$ cat src/rtl/mem_wb_pipe_stage.sv
// MEM/WB pipeline stage: holds memory-stage results for writeback, with an
// optional two-entry skid buffer so ready_o can be driven from a flop.
module mem_wb_pipe_stage #(
    parameter int unsigned XLEN      = 32,
    parameter int unsigned REGADDR_W = 5,
    parameter int unsigned SEL_W     = 2,
    parameter int unsigned SKID      = 1
) (
    input  logic                 clk_i,
    input  logic                 reset_i,
    input  logic                 flush_i,
    input  logic                 valid_i,
    output logic                 ready_o,
    input  logic [XLEN-1:0]      pcsrc_i,
    input  logic [XLEN-1:0]      mem_data_read_i,
    input  logic [XLEN-1:0]      alu_result_i,
    input  logic [XLEN-1:0]      offset_i,
    input  logic [REGADDR_W-1:0] write_addr_reg_i,
    input  logic [SEL_W-1:0]     dmem_to_reg_i,
    input  logic                 reg_write_i,
    output logic                 valid_o,
    input  logic                 ready_i,
    output logic [XLEN-1:0]      mw_pcsrc_o,
    output logic [XLEN-1:0]      mw_mem_data_read_o,
    output logic [XLEN-1:0]      mw_alu_result_o,
    output logic [XLEN-1:0]      mw_offset_o,
    output logic [REGADDR_W-1:0] mw_write_addr_reg_o,
    output logic [SEL_W-1:0]     mw_dmem_to_reg_o,
    output logic                 mw_reg_write_o,
    output logic [XLEN-1:0]      mw_wb_data_o
);

    typedef struct packed {
        logic [XLEN-1:0]      pcsrc;
        logic [XLEN-1:0]      mem_data;
        logic [XLEN-1:0]      alu;
        logic [XLEN-1:0]      offset;
        logic [REGADDR_W-1:0] waddr;
        logic [SEL_W-1:0]     sel;
        logic                 reg_write;
    } entry_t;

    typedef enum logic [1:0] {
        EMPTY = 2'd0,
        ONE   = 2'd1,
        TWO   = 2'd2
    } state_t;

    entry_t in_ent;
    entry_t head;
    logic   head_valid;
    logic   stage_ready;

    assign in_ent = '{pcsrc:     pcsrc_i,
                      mem_data:  mem_data_read_i,
                      alu:       alu_result_i,
                      offset:    offset_i,
                      waddr:     write_addr_reg_i,
                      sel:       dmem_to_reg_i,
                      reg_write: reg_write_i};

    generate
        if (SKID != 0) begin : g_skid
            state_t state_q, state_d;
            entry_t main_q, main_d;
            entry_t skid_q, skid_d;
            logic   ready_q, ready_d;
            logic   in_xfer, out_xfer;

            assign in_xfer  = valid_i & ready_q;
            assign out_xfer = (state_q != EMPTY) & ready_i;

            // Occupancy state, head/skid storage and registered ready.
            always_ff @(posedge clk_i) begin
                if (reset_i) begin
                    state_q <= EMPTY;
                    main_q  <= '0;
                    skid_q  <= '0;
                    ready_q <= 1'b1;
                end else begin
                    state_q <= state_d;
                    main_q  <= main_d;
                    skid_q  <= skid_d;
                    ready_q <= ready_d;
                end
            end

            // Next occupancy; ready for next cycle is decided from state_d so
            // ready_o never depends combinationally on ready_i.
            always_comb begin
                state_d = state_q;
                main_d  = main_q;
                skid_d  = skid_q;
                case (state_q)
                    EMPTY: begin
                        if (in_xfer) begin
                            main_d  = in_ent;
                            state_d = ONE;
                        end
                    end
                    ONE: begin
                        if (in_xfer && out_xfer) begin
                            main_d = in_ent;
                        end else if (in_xfer) begin
                            skid_d  = in_ent;
                            state_d = TWO;
                        end else if (out_xfer) begin
                            state_d = EMPTY;
                        end
                    end
                    TWO: begin
                        if (out_xfer) begin
                            main_d  = skid_q;
                            state_d = ONE;
                        end
                    end
                    default: state_d = EMPTY;
                endcase
                if (flush_i) begin
                    state_d = EMPTY;
                end
                ready_d = (state_d != TWO);
            end

            assign head        = main_q;
            assign head_valid  = (state_q != EMPTY);
            assign stage_ready = ready_q;
        end else begin : g_single
            entry_t main_q, main_d;
            logic   valid_q, valid_d;
            logic   in_xfer;

            assign stage_ready = ~valid_q | ready_i;
            assign in_xfer     = valid_i & stage_ready;

            // Single holding register.
            always_ff @(posedge clk_i) begin
                if (reset_i) begin
                    valid_q <= 1'b0;
                    main_q  <= '0;
                end else begin
                    valid_q <= valid_d;
                    main_q  <= main_d;
                end
            end

            // Replace on input, drain on output, drop everything on flush.
            always_comb begin
                main_d  = main_q;
                valid_d = valid_q & ~ready_i;
                if (in_xfer) begin
                    main_d  = in_ent;
                    valid_d = 1'b1;
                end
                if (flush_i) begin
                    valid_d = 1'b0;
                end
            end

            assign head       = main_q;
            assign head_valid = valid_q;
        end
    endgenerate

    assign ready_o             = stage_ready;
    assign valid_o             = head_valid;
    assign mw_pcsrc_o          = head.pcsrc;
    assign mw_mem_data_read_o  = head.mem_data;
    assign mw_alu_result_o     = head.alu;
    assign mw_offset_o         = head.offset;
    assign mw_write_addr_reg_o = head.waddr;
    assign mw_dmem_to_reg_o    = head.sel;
    assign mw_reg_write_o      = head_valid & head.reg_write & (head.waddr != '0);

    // Writeback value selection from the head entry.
    always_comb begin
        logic [31:0] sel_ext;
        sel_ext = 32'(head.sel);
        case (sel_ext)
            32'd1:   mw_wb_data_o = head.mem_data;
            32'd2:   mw_wb_data_o = head.pcsrc + XLEN'(4);
            32'd3:   mw_wb_data_o = head.pcsrc + head.offset;
            default: mw_wb_data_o = head.alu;
        endcase
    end

endmodule

$ cat config.mk
export PLATFORM = ihp-sg13g2
export DESIGN_NAME = mem_wb_pipe_stage
export DESIGN_NICKNAME = d
export VERILOG_FILES = /design/src/rtl/mem_wb_pipe_stage.sv
export SDC_FILE = /design/constraint.sdc
export NUM_CORES = 1
export LEC_CHECK = 0
export BUFFER_PORTS_ARGS = -buffer_cell sg13g2_buf_2
export CORE_UTILIZATION = 40
export CTS_CLUSTER_DIAMETER = 200
export DETAILED_ROUTE_END_ITERATION = 12
export PLACE_DENSITY_LB_ADDON = 0.08
export SYNTH_ARGS = -nofsm -noshare
export SYNTH_HDL_FRONTEND = slang
export SYNTH_SLANG_ARGS = --single-unit
$ cat constraint.sdc
create_clock -name clk_i -period 6.7 [get_ports clk_i]
set_input_delay 1.34 -clock clk_i [delete_from_list [all_inputs] [get_ports clk_i]]
set_output_delay 1.34 -clock clk_i [all_outputs]
set_load 0.05 [all_outputs]
== Word-level counts from Yosys, hierarchy flattened ==
Index checks and enable logic that the tools add are counted.

* Bits in registers: 275
* Input port bits: 141

* Add/sub/neg operators: 2
* Equal/unequal tests: 9
* Mux-type cells: 12
* Bitwise operators: 5
* Reduce and logical (&&, ||, !) cells: 7

{| class="wikitable"
|+ Operators by type and width
! cell !! number
|-
| 2-to-1 mux 136 bit || 3
|-
| one-hot mux 136 bit (3 select lines) || 1
|-
| one-hot mux 32 bit (3 select lines) || 1
|-
| adder 32 x 3 -> 32 bit (second input constant) || 1
|-
| adder 32 bit || 1
|-
| 2-to-1 mux 2 bit || 6
|-
| != test 2 bit (second input constant) || 4
|-
| == test 2 bit (second input constant) || 3
|-
| one-hot mux 2 bit (3 select lines) || 1
|-
| nonzero test 5 bit || 1
|-
| AND 1 bit || 4
|-
| == test 2 x 1 -> 1 bit (second input constant) || 2
|-
| AND reduction 4 bit || 1
|-
| AND reduction 3 bit || 1
|-
| nonzero test 3 bit || 1
|-
| logical NOT 2 bit || 1
|-
| nonzero test 2 bit || 1
|-
| logical AND 1 bit || 1
|-
| NOT 1 bit || 1
|}

== Depth between registers and ports, before layout ==
Gate-level depths: netlist (run 1).

* Word-level depth: 8
* Depth in mapped cells: 17
* Mapped depth without buffers: 11

== Least setup slack after synthesis (run 1) ==
Ideal clock, no wire load.

* Path type: reg2out
* Start: reg g_skid.main_q, in the netlist mw_pcsrc_o[11]
* End: out mw_wb_data_o[30]
* Data arrival time: 2.230 ns
* Slack: 3.130 ns
* Stages on the path, launching flop included: 16
* Buffers on the path: 4
* Cells stage by stage: dfrbpq_1 -> buf_4 -> or2_1 -> buf_4 -> a221oi_1 -> nand2b_1 -> nand3_1 -> a221oi_1 -> buf_4 -> a21o_2 -> buf_8 -> a221oi_1 -> or4_1 -> a221oi_1 -> a22oi_1 -> o21ai_1

* Word-level cells in the longest chain between the ends: 2
* Elaborated cells on any way between the ends: 3
* Classes of those cells: 2 x add/sub; 1 x mux

{| class="wikitable"
|+ Ends and longest elaborated chain
! element !! RTL line !! source
|-
| from (decl) || 65 || <nowiki>entry_t main_q, main_d;</nowiki>
|-
| from (signal assigned) || 82 || <nowiki>main_q <= main_d;</nowiki>
|-
| adder 32 bit / adder 32 x 3 -> 32 bit (equally long branches) || 182, 181 ||
|-
| one-hot mux 32 bit (3 select lines) * || 179 || <nowiki>case (sel_ext)</nowiki>
|-
| to (decl) || 30 || <nowiki>output logic [XLEN-1:0] mw_wb_data_o</nowiki>
|}

Mark *: on every way between the ends. The rest lies on a longest branch, timed or not.

== Worst setup path after layout (run 1) ==
* Start: reg g_skid.main_q, in the netlist mw_pcsrc_o[12]
* End: out mw_wb_data_o[29]

Same word-level chain as after synthesis.

==> impl_results.md, run 1 <==
- Status: completed
- Wire length on Metal4: approximately 2500 um
- Hold path startpoint: g_skid.skid_q[123]
- Num Clock Sinks: ~280
- Total power per unit cell area: between 100 and 150 mW/mm2
- R2r startpoint: g_skid.state_q[1]
- GRT overflow: 0
- Post-synthesis sequential area ratio: around 44%
- Flop-to-flop setup slack: between 4 and 5 ns
- Die ar.: slightly below 0.1 mm2
- First-pass GRT wire length: 123,500 um
- Post-DP HPWL: ~69,000 um
- Largest net degree at the start of global routing: 9
- Root buf cell: buf_8
- Area delta synth->final: 18.23%
- Metal2 Routed Length: 44,760 um
- Clock Pin Slew Worst Setup and Hold Paths: 0.03 ns
- Placed instance area: roughly 0.034 mm2
- Worst ir drop on vdd: between 4 and 5 mV
- Tmin final: 4.440 ns
- Final Hold Vio Count: 0
- Ant diodes: 0
- Final net count: approximately 2,900
- Tcrit/Tclk final: 66.27%
- Worst Path Required: 5.36 ns
- Clk Latency, worst-skew pair: approximately 0.32 ns
- Dominant cells by area after synthesis: dfrbpq_1, nand2_1, a21oi_1
- Crit path launch type: register
- Worst EP arrival: 3.10 ns
- PostCTS Resize Cnt: 0
- CTS H-Tree Depth: 3
- Share of cells above drive strength 1: about an eighth
- Drc violations: 0
- Synth Instances: 2,263
- # rows: a little over 70
- Vias in the first global route: approximately 16,000
- Max-fanout violation count: 0
- WHS: slightly below 0.3 ns
- Fmax: between 200 and 250 MHz
- TritonCTS buffer count: 44
- Crit-path max FO: 8
- Filler cells: 4,712
- Worst Hold Depth: 2
- YS warnings: 1
- Clock Path Buffers: 3
- Initial antenna violation count: 0
- 1st-iter DRT viols: 854
- Share of the synthesized area in the top cell type: 44.12%
- Relative slew slack: between 80% and 90%
- Max-Cap Viols: 0
- Setup Viol. Count Final: 0
- DR vias: ~16,000
- DRT Pass-1 Iters: 5
- RSZ-0062 raised after global routing: no
- Skew final: 0.006383 ns
- Worst Hold End: g_skid.skid_q[123]
- Vias per inst: between 5 and 6
- Synth cell types: 36
- IO Port Bufs: just over 300
- Crit path kind: register to output port
- WL per Instance: 30.46 um
- Floorplan core area: roughly 0.075 mm2
- Reg-to-Reg End: mw_offset_o[12]
- Main synth FF type: dfrbpq_1
- Detailed-route wire length: approximately 84,000 um
- Leak pwr: approximately 2600 nW
- Starting density of the core: approximately two fifths
- CP Capture Type: output port
- Setup Buffers After CTS: 0
- Post-Layout Inst Area: around 0.036 mm2
- Tap cells: 0
- Hold_buf cts: 0
- Synth Register Bits: 275
- DIE WIDTH: 311.3 um
- Total power: around 4.4 mW
- Max-slew violation count: 0
- Syn avg cell area: 13.49 um2
- GRT Util Overall: ~11%
- Die Ht: 311.3 um
- CTS tree: done
- Hold WC Path Type: register to register
- Least-Margin Pin Slew: 0.4863 ns
- Top cell type by total area after synthesis: dfrbpq_1
- Setup TNS: 0 ns
- Synthesized area: 0.03053 mm2
- Post-route ant nets: 0
- Reg2Reg Depth: 12
- I/O pin count: 311
- Metal3 routed WL: around 37,000 um
- Gp weighted congestion: just under 0.6
-- where the power goes --
group | switching (mW) | internal [mW]
Sequential | 0.0583 | 2.30
Combinational | 0.370 | 0.155
Clock | 0.532 | 0.984
-- metal layers --
metal   share of wire (%)  track usage, %  vias to the layer above
Metal5              0.014               0                        -
Metal2                 53           28.11                     7337
Metal3                 44           17.46                      418
Metal1                  -               -                     8239
Metal4                3.0         0.09175                        2
-- logic make-up after synthesis --
| logic type | count (synthesis) | synth area share (%) |
|---|---|---|
| other | 1 | 0.02377 |
| multiplexers | 31 | 1.973 |
| AO/OA/AOI/OAI | 558 | 17.07 |
| buffers and inverters | 395 | 10.16 |
| flip-flops | 275 | 44.12 |
| AND/OR/NAND/NOR | 957 | 24.47 |
| XOR/XNOR | 46 | 2.187 |
-- worst max-delay path, stage by stage, from the launching register on --
cell and delay, ns:
dfrbpq_1 0.22, buf_1 0.17, or2_1 0.14, a221oi_1 0.13, nand2b_1 0.10, nand3_1 0.14, a221oi_1 0.47, a21o_2 0.27
a221oi_1 0.12, or4_1 0.27, a221oi_1 0.25, xnor2_1 0.15, mux4_1 0.18, buf_2 0.17
-- registers in the layout (all words and copies together), names as in the netlist --
register             cells
mw_dmem_to_reg_o         2
g_skid.skid_q          136
mw_alu_result_o         32
g_skid.state_q           2
mw_write_addr_reg_o      5
mw_pcsrc_o              32
mw_mem_data_read_o      32
mw_offset_o             32
ready_o                  1
g_skid.main_q            1
-- cell usage in the layout (no fill, tap or decap), types with 4 or more instances in the layout --
cell type / n
or4_1: 5
nand3_1: 26
and4_1: 12
and2_1: 24
or3_1: 4
a22oi_1: 14
nand2b_1: 7
mux2_1: 29
buf_1: 220
nor2_1: 173
xor2_1: 12
tiehi: 275
and3_1: 5
buf_8: 9
nand4_1: 10
inv_1: 36
buf_16: 41
nor2b_1: 9
or2_1: 16
nor4_1: 10
a21oi_1: 455
a21o_1: 9
a221oi_1: 16
nand3b_1: 8
nand2_1: 619
xnor2_1: 34
o21ai_1: 63
nor3_1: 25
dfrbpq_1: 275
buf_2: 310
-- metrics by stage --
stage,worst slack (ns),utilization [%],std cells
floorplan,3.130,-,2537
global placement,2.686,45.30,2708
detailed placement,2.658,45.30,2708
CTS,2.271,48.06,2758
global route,2.006,48.06,2758
finish,2.260,48.06,2758
-- synthesized netlist by cell type (all sizes together), types with 7 or more instances --
cell type  instances
nand2            619
nand3b             8
o21ai             63
buf              359
a221oi            16
a21o              10
inv               36
mux2              29
dfrbpq           275
xor2              12
nor2             174
nand3             26
and2              24
nor2b              9
nand2b             7
a21oi            455
a22oi             14
and4              12
nor3              26
or2               16
nand4             10
nor4              12
xnor2             34
-- worst max path at each step --
| stage | start | end | slack [ns] | depth (start not counted) |
|---|---|---|---|---|
| floorplan | mw_pcsrc_o[11] | mw_wb_data_o[30] | 3.13 | 15 |
| finish | mw_pcsrc_o[12] | mw_wb_data_o[29] | 2.26 | 13 |
| global placement | mw_pcsrc_o[12] | mw_wb_data_o[29] | 2.69 | 13 |
| CTS | mw_pcsrc_o[12] | mw_wb_data_o[29] | 2.27 | 13 |
| global route | mw_pcsrc_o[5] | mw_wb_data_o[30] | 2.01 | 12 |
| detailed placement | mw_pcsrc_o[12] | mw_wb_data_o[29] | 2.66 | 13 |
-- layout make-up --
class / instances / area (um2) / area share (%)
inverter: 36 / 196.0 / 0.5428
multi-input combinational: 1592 / 13950 / 38.65
timing repair buffer: 530 / 4409 / 12.21
tie: 275 / 1996 / 5.529
sequential: 275 / 13470 / 37.32
clock buffer: 50 / 2072 / 5.740
Power figures use the tool's default switching activity.
==> run 2: changes to the inputs <==
==> constraint.sdc (replaced) <==
create_clock -name clk_i -period 4.3 [get_ports clk_i]
set_input_delay 0.86 -clock clk_i [delete_from_list [all_inputs] [get_ports clk_i]]
set_output_delay 0.86 -clock clk_i [all_outputs]
set_load 0.05 [all_outputs]
==> impl_results.md, run 2 (synthesized netlist as in run 1, its figures left out) <==
- Flop-to-flop setup slack: 2.19 ns (-2.19 ns)
- Skew final: 0.01006 ns (+0.003678 ns)
- Starting density of the core: 40.65% (unchanged)
- Share of cells above drive strength 1: 13.39% (+0.16 points)
- Die Ht: 311.3 um (unchanged)
- Gp weighted congestion: 0.5950 (unchanged)
- Floorplan core area: 0.07512 mm2 (unchanged)
- Worst Path Required: 3.44 ns (-1.92 ns)
- Relative slew slack: 79.20% (-1.4 points)
- TritonCTS buffer count: 44 (unchanged)
- Max-Cap Viols: 0 (unchanged)
- Tmin final: roughly 4 ns
- Clk Latency, worst-skew pair: 0.33 ns (about the same)
- Crit path launch type: register
- Crit path kind: register to output port
- GRT overflow: 0 (unchanged)
- Drc violations: 0 (unchanged)
- 1st-iter DRT viols: 850 (-0.47%)
- CTS H-Tree Depth: 3 (unchanged)
- Setup TNS: 0 ns (unchanged)
- Ant diodes: 0 (unchanged)
- # rows: 72 (unchanged)
- Total power per unit cell area: 189.8 mW/mm2 (+56%)
- CP Capture Type: output port
- Least-Margin Pin Slew: 0.5216 ns (+0.03530 ns)
- GRT Util Overall: 11.16% (+0.012 points)
- Setup Viol. Count Final: 0 (unchanged)
- Commonest cells after routing, fill and taps aside: nand2_1, a21oi_1, buf_2, dfrbpq_1, tiehi
- Tap cells: 0 (unchanged)
- Wire length on Metal4: 2897 um (+16%)
- Clock Pin Slew Worst Setup and Hold Paths: 0.03 ns (about the same)
- Hold path startpoint: g_skid.skid_q[45]
- Metal3 routed WL: 37,040 um (+0.85%)
- Setup crit start: mw_pcsrc_o[4]
- PostCTS Resize Cnt: 0 (unchanged)
- Status: completed
- Max-slew violation count: 0 (unchanged)
- Worst ir drop on vdd: 7.499 mV (+55%)
- Commonest non-fill, non-tap cell in the layout: nand2_1
- Final net count: 2,900 (+0.17%)
- First-pass GRT wire length: 123,500 um (about the same)
- DRT Pass-1 Iters: 5 (unchanged)
- Placed instance area: 0.03407 mm2 (+0.13%)
- Metal2 Routed Length: 44,160 um (-1.3%)
- Reg-to-Reg End: mw_alu_result_o[8]
- Die ar.: 0.09690 mm2 (unchanged)
- Largest Register: g_skid.skid_q
- R2r startpoint: g_skid.state_q[1]
- Max reg flops: 136 (unchanged)
- Worst EP arrival: 3.24 ns (+0.14 ns)
- Max-fanout violation count: 0 (unchanged)
- Initial antenna violation count: 0 (unchanged)
- Detailed-route wire length: 84,110 um (+0.12%)
- Vias per inst: 5.795 (about the same)
- Post-route ant nets: 0 (unchanged)
- Crit-path max FO: 8 (unchanged)
- DIE WIDTH: 311.3 um (unchanged)
- Num Clock Sinks: 275 (unchanged)
- Tcrit/Tclk final: between 90 and 100%
- CTS tree: done
- WL per Instance: 30.44 um (about the same)
- Largest net degree at the start of global routing: 9 (unchanged)
- Area delta synth->final: 18.37%
- Reg2Reg Depth: 11 (-1)
- RSZ-0062 raised after global routing: no
- Post-Layout Inst Area: 0.03614 mm2 (+0.13%)
- Setup Buffers After CTS: 0 (unchanged)
- Final Hold Vio Count: 0 (unchanged)
- Vias in the first global route: 16,060 (+0.47%)
- Clock Path Buffers: 3 (unchanged)
- IO Port Bufs: 310 (unchanged)
- Post-DP HPWL: 69,650 um (+0.57%)
- Hold_buf cts: 0 (unchanged)
- DR vias: 16,010 (+0.094%)
- Leak pwr: 2570 nW (+0.34%)
- End point of the critical path: mw_wb_data_o[30]
- I/O pin count: 311 (unchanged)
- Fmax: about 240 MHz
- Hold WC Path Type: register to register
- Root buf cell: buf_8
## run 2: worst min path at each step
stage | endpoint | cells past startpoint
finish | g_skid.skid_q[45] | 2
global route | g_skid.skid_q[41] | 2
CTS | g_skid.skid_q[82] | 2
detailed placement | g_skid.skid_q[82] | 2
global placement | g_skid.skid_q[122] | 2
floorplan | g_skid.skid_q[0] | 2
## run 2: final cells by class
type                       instances  area, um2
clock buffer                      50       2072
fill                            4666      38970
multi-input combinational       1592      13950
tie                              275       1996
sequential                       275      13470
inverter                          36      196.0
timing repair buffer             535       4454
## run 2: critical path, stage by stage, from the launching register on
cell and delay [ns]:
dfrbpq_1 0.19, buf_1 0.17, xnor2_1 0.14, nor4_1 0.08, nor4_1 0.26, nand2_1 0.11
a221oi_1 0.44, a21o_2 0.27, a221oi_1 0.11, or4_1 0.27, a221oi_1 0.27, a22oi_1 0.11
o21ai_1 0.27, buf_2 0.23
## run 2: where the power goes
part           switching (mW)  internal, mW
Combinational           0.582         0.242
Sequential             0.0898          3.59
Clock                   0.820          1.53
Total                    1.49          5.37
## run 2: routing by layer
metal | vias up | share of wire, % | global-route usage (%)
Metal2 | 7346 | 53 | 27.78
Metal4 | 4 | 3.4 | 0.3670
Metal5 | - | 0.0048 | 0
Metal1 | 8265 | - | -
Metal3 | 396 | 44 | 17.54
## run 2: metrics by stage
step / util (%) / hold slack, ns / std cells / setup WS, ns / power, mW
6_report: 48.12 / 0.2954 / 2763 / 0.2019 / 6.860
5_1_grt: 48.12 / 0.3097 / 2763 / 0.01523 / 7.071
4_1_cts: 48.12 / 0.2972 / 2763 / 0.2350 / 6.885
3_5_place_dp: 45.36 / 0.2902 / 2713 / 0.6231 / 4.531
3_3_place_gp: 45.36 / 0.2857 / 2713 / 0.6636 / 4.529
2_1_floorplan: - / 0.2777 / 2537 / 1.210 / 4.244
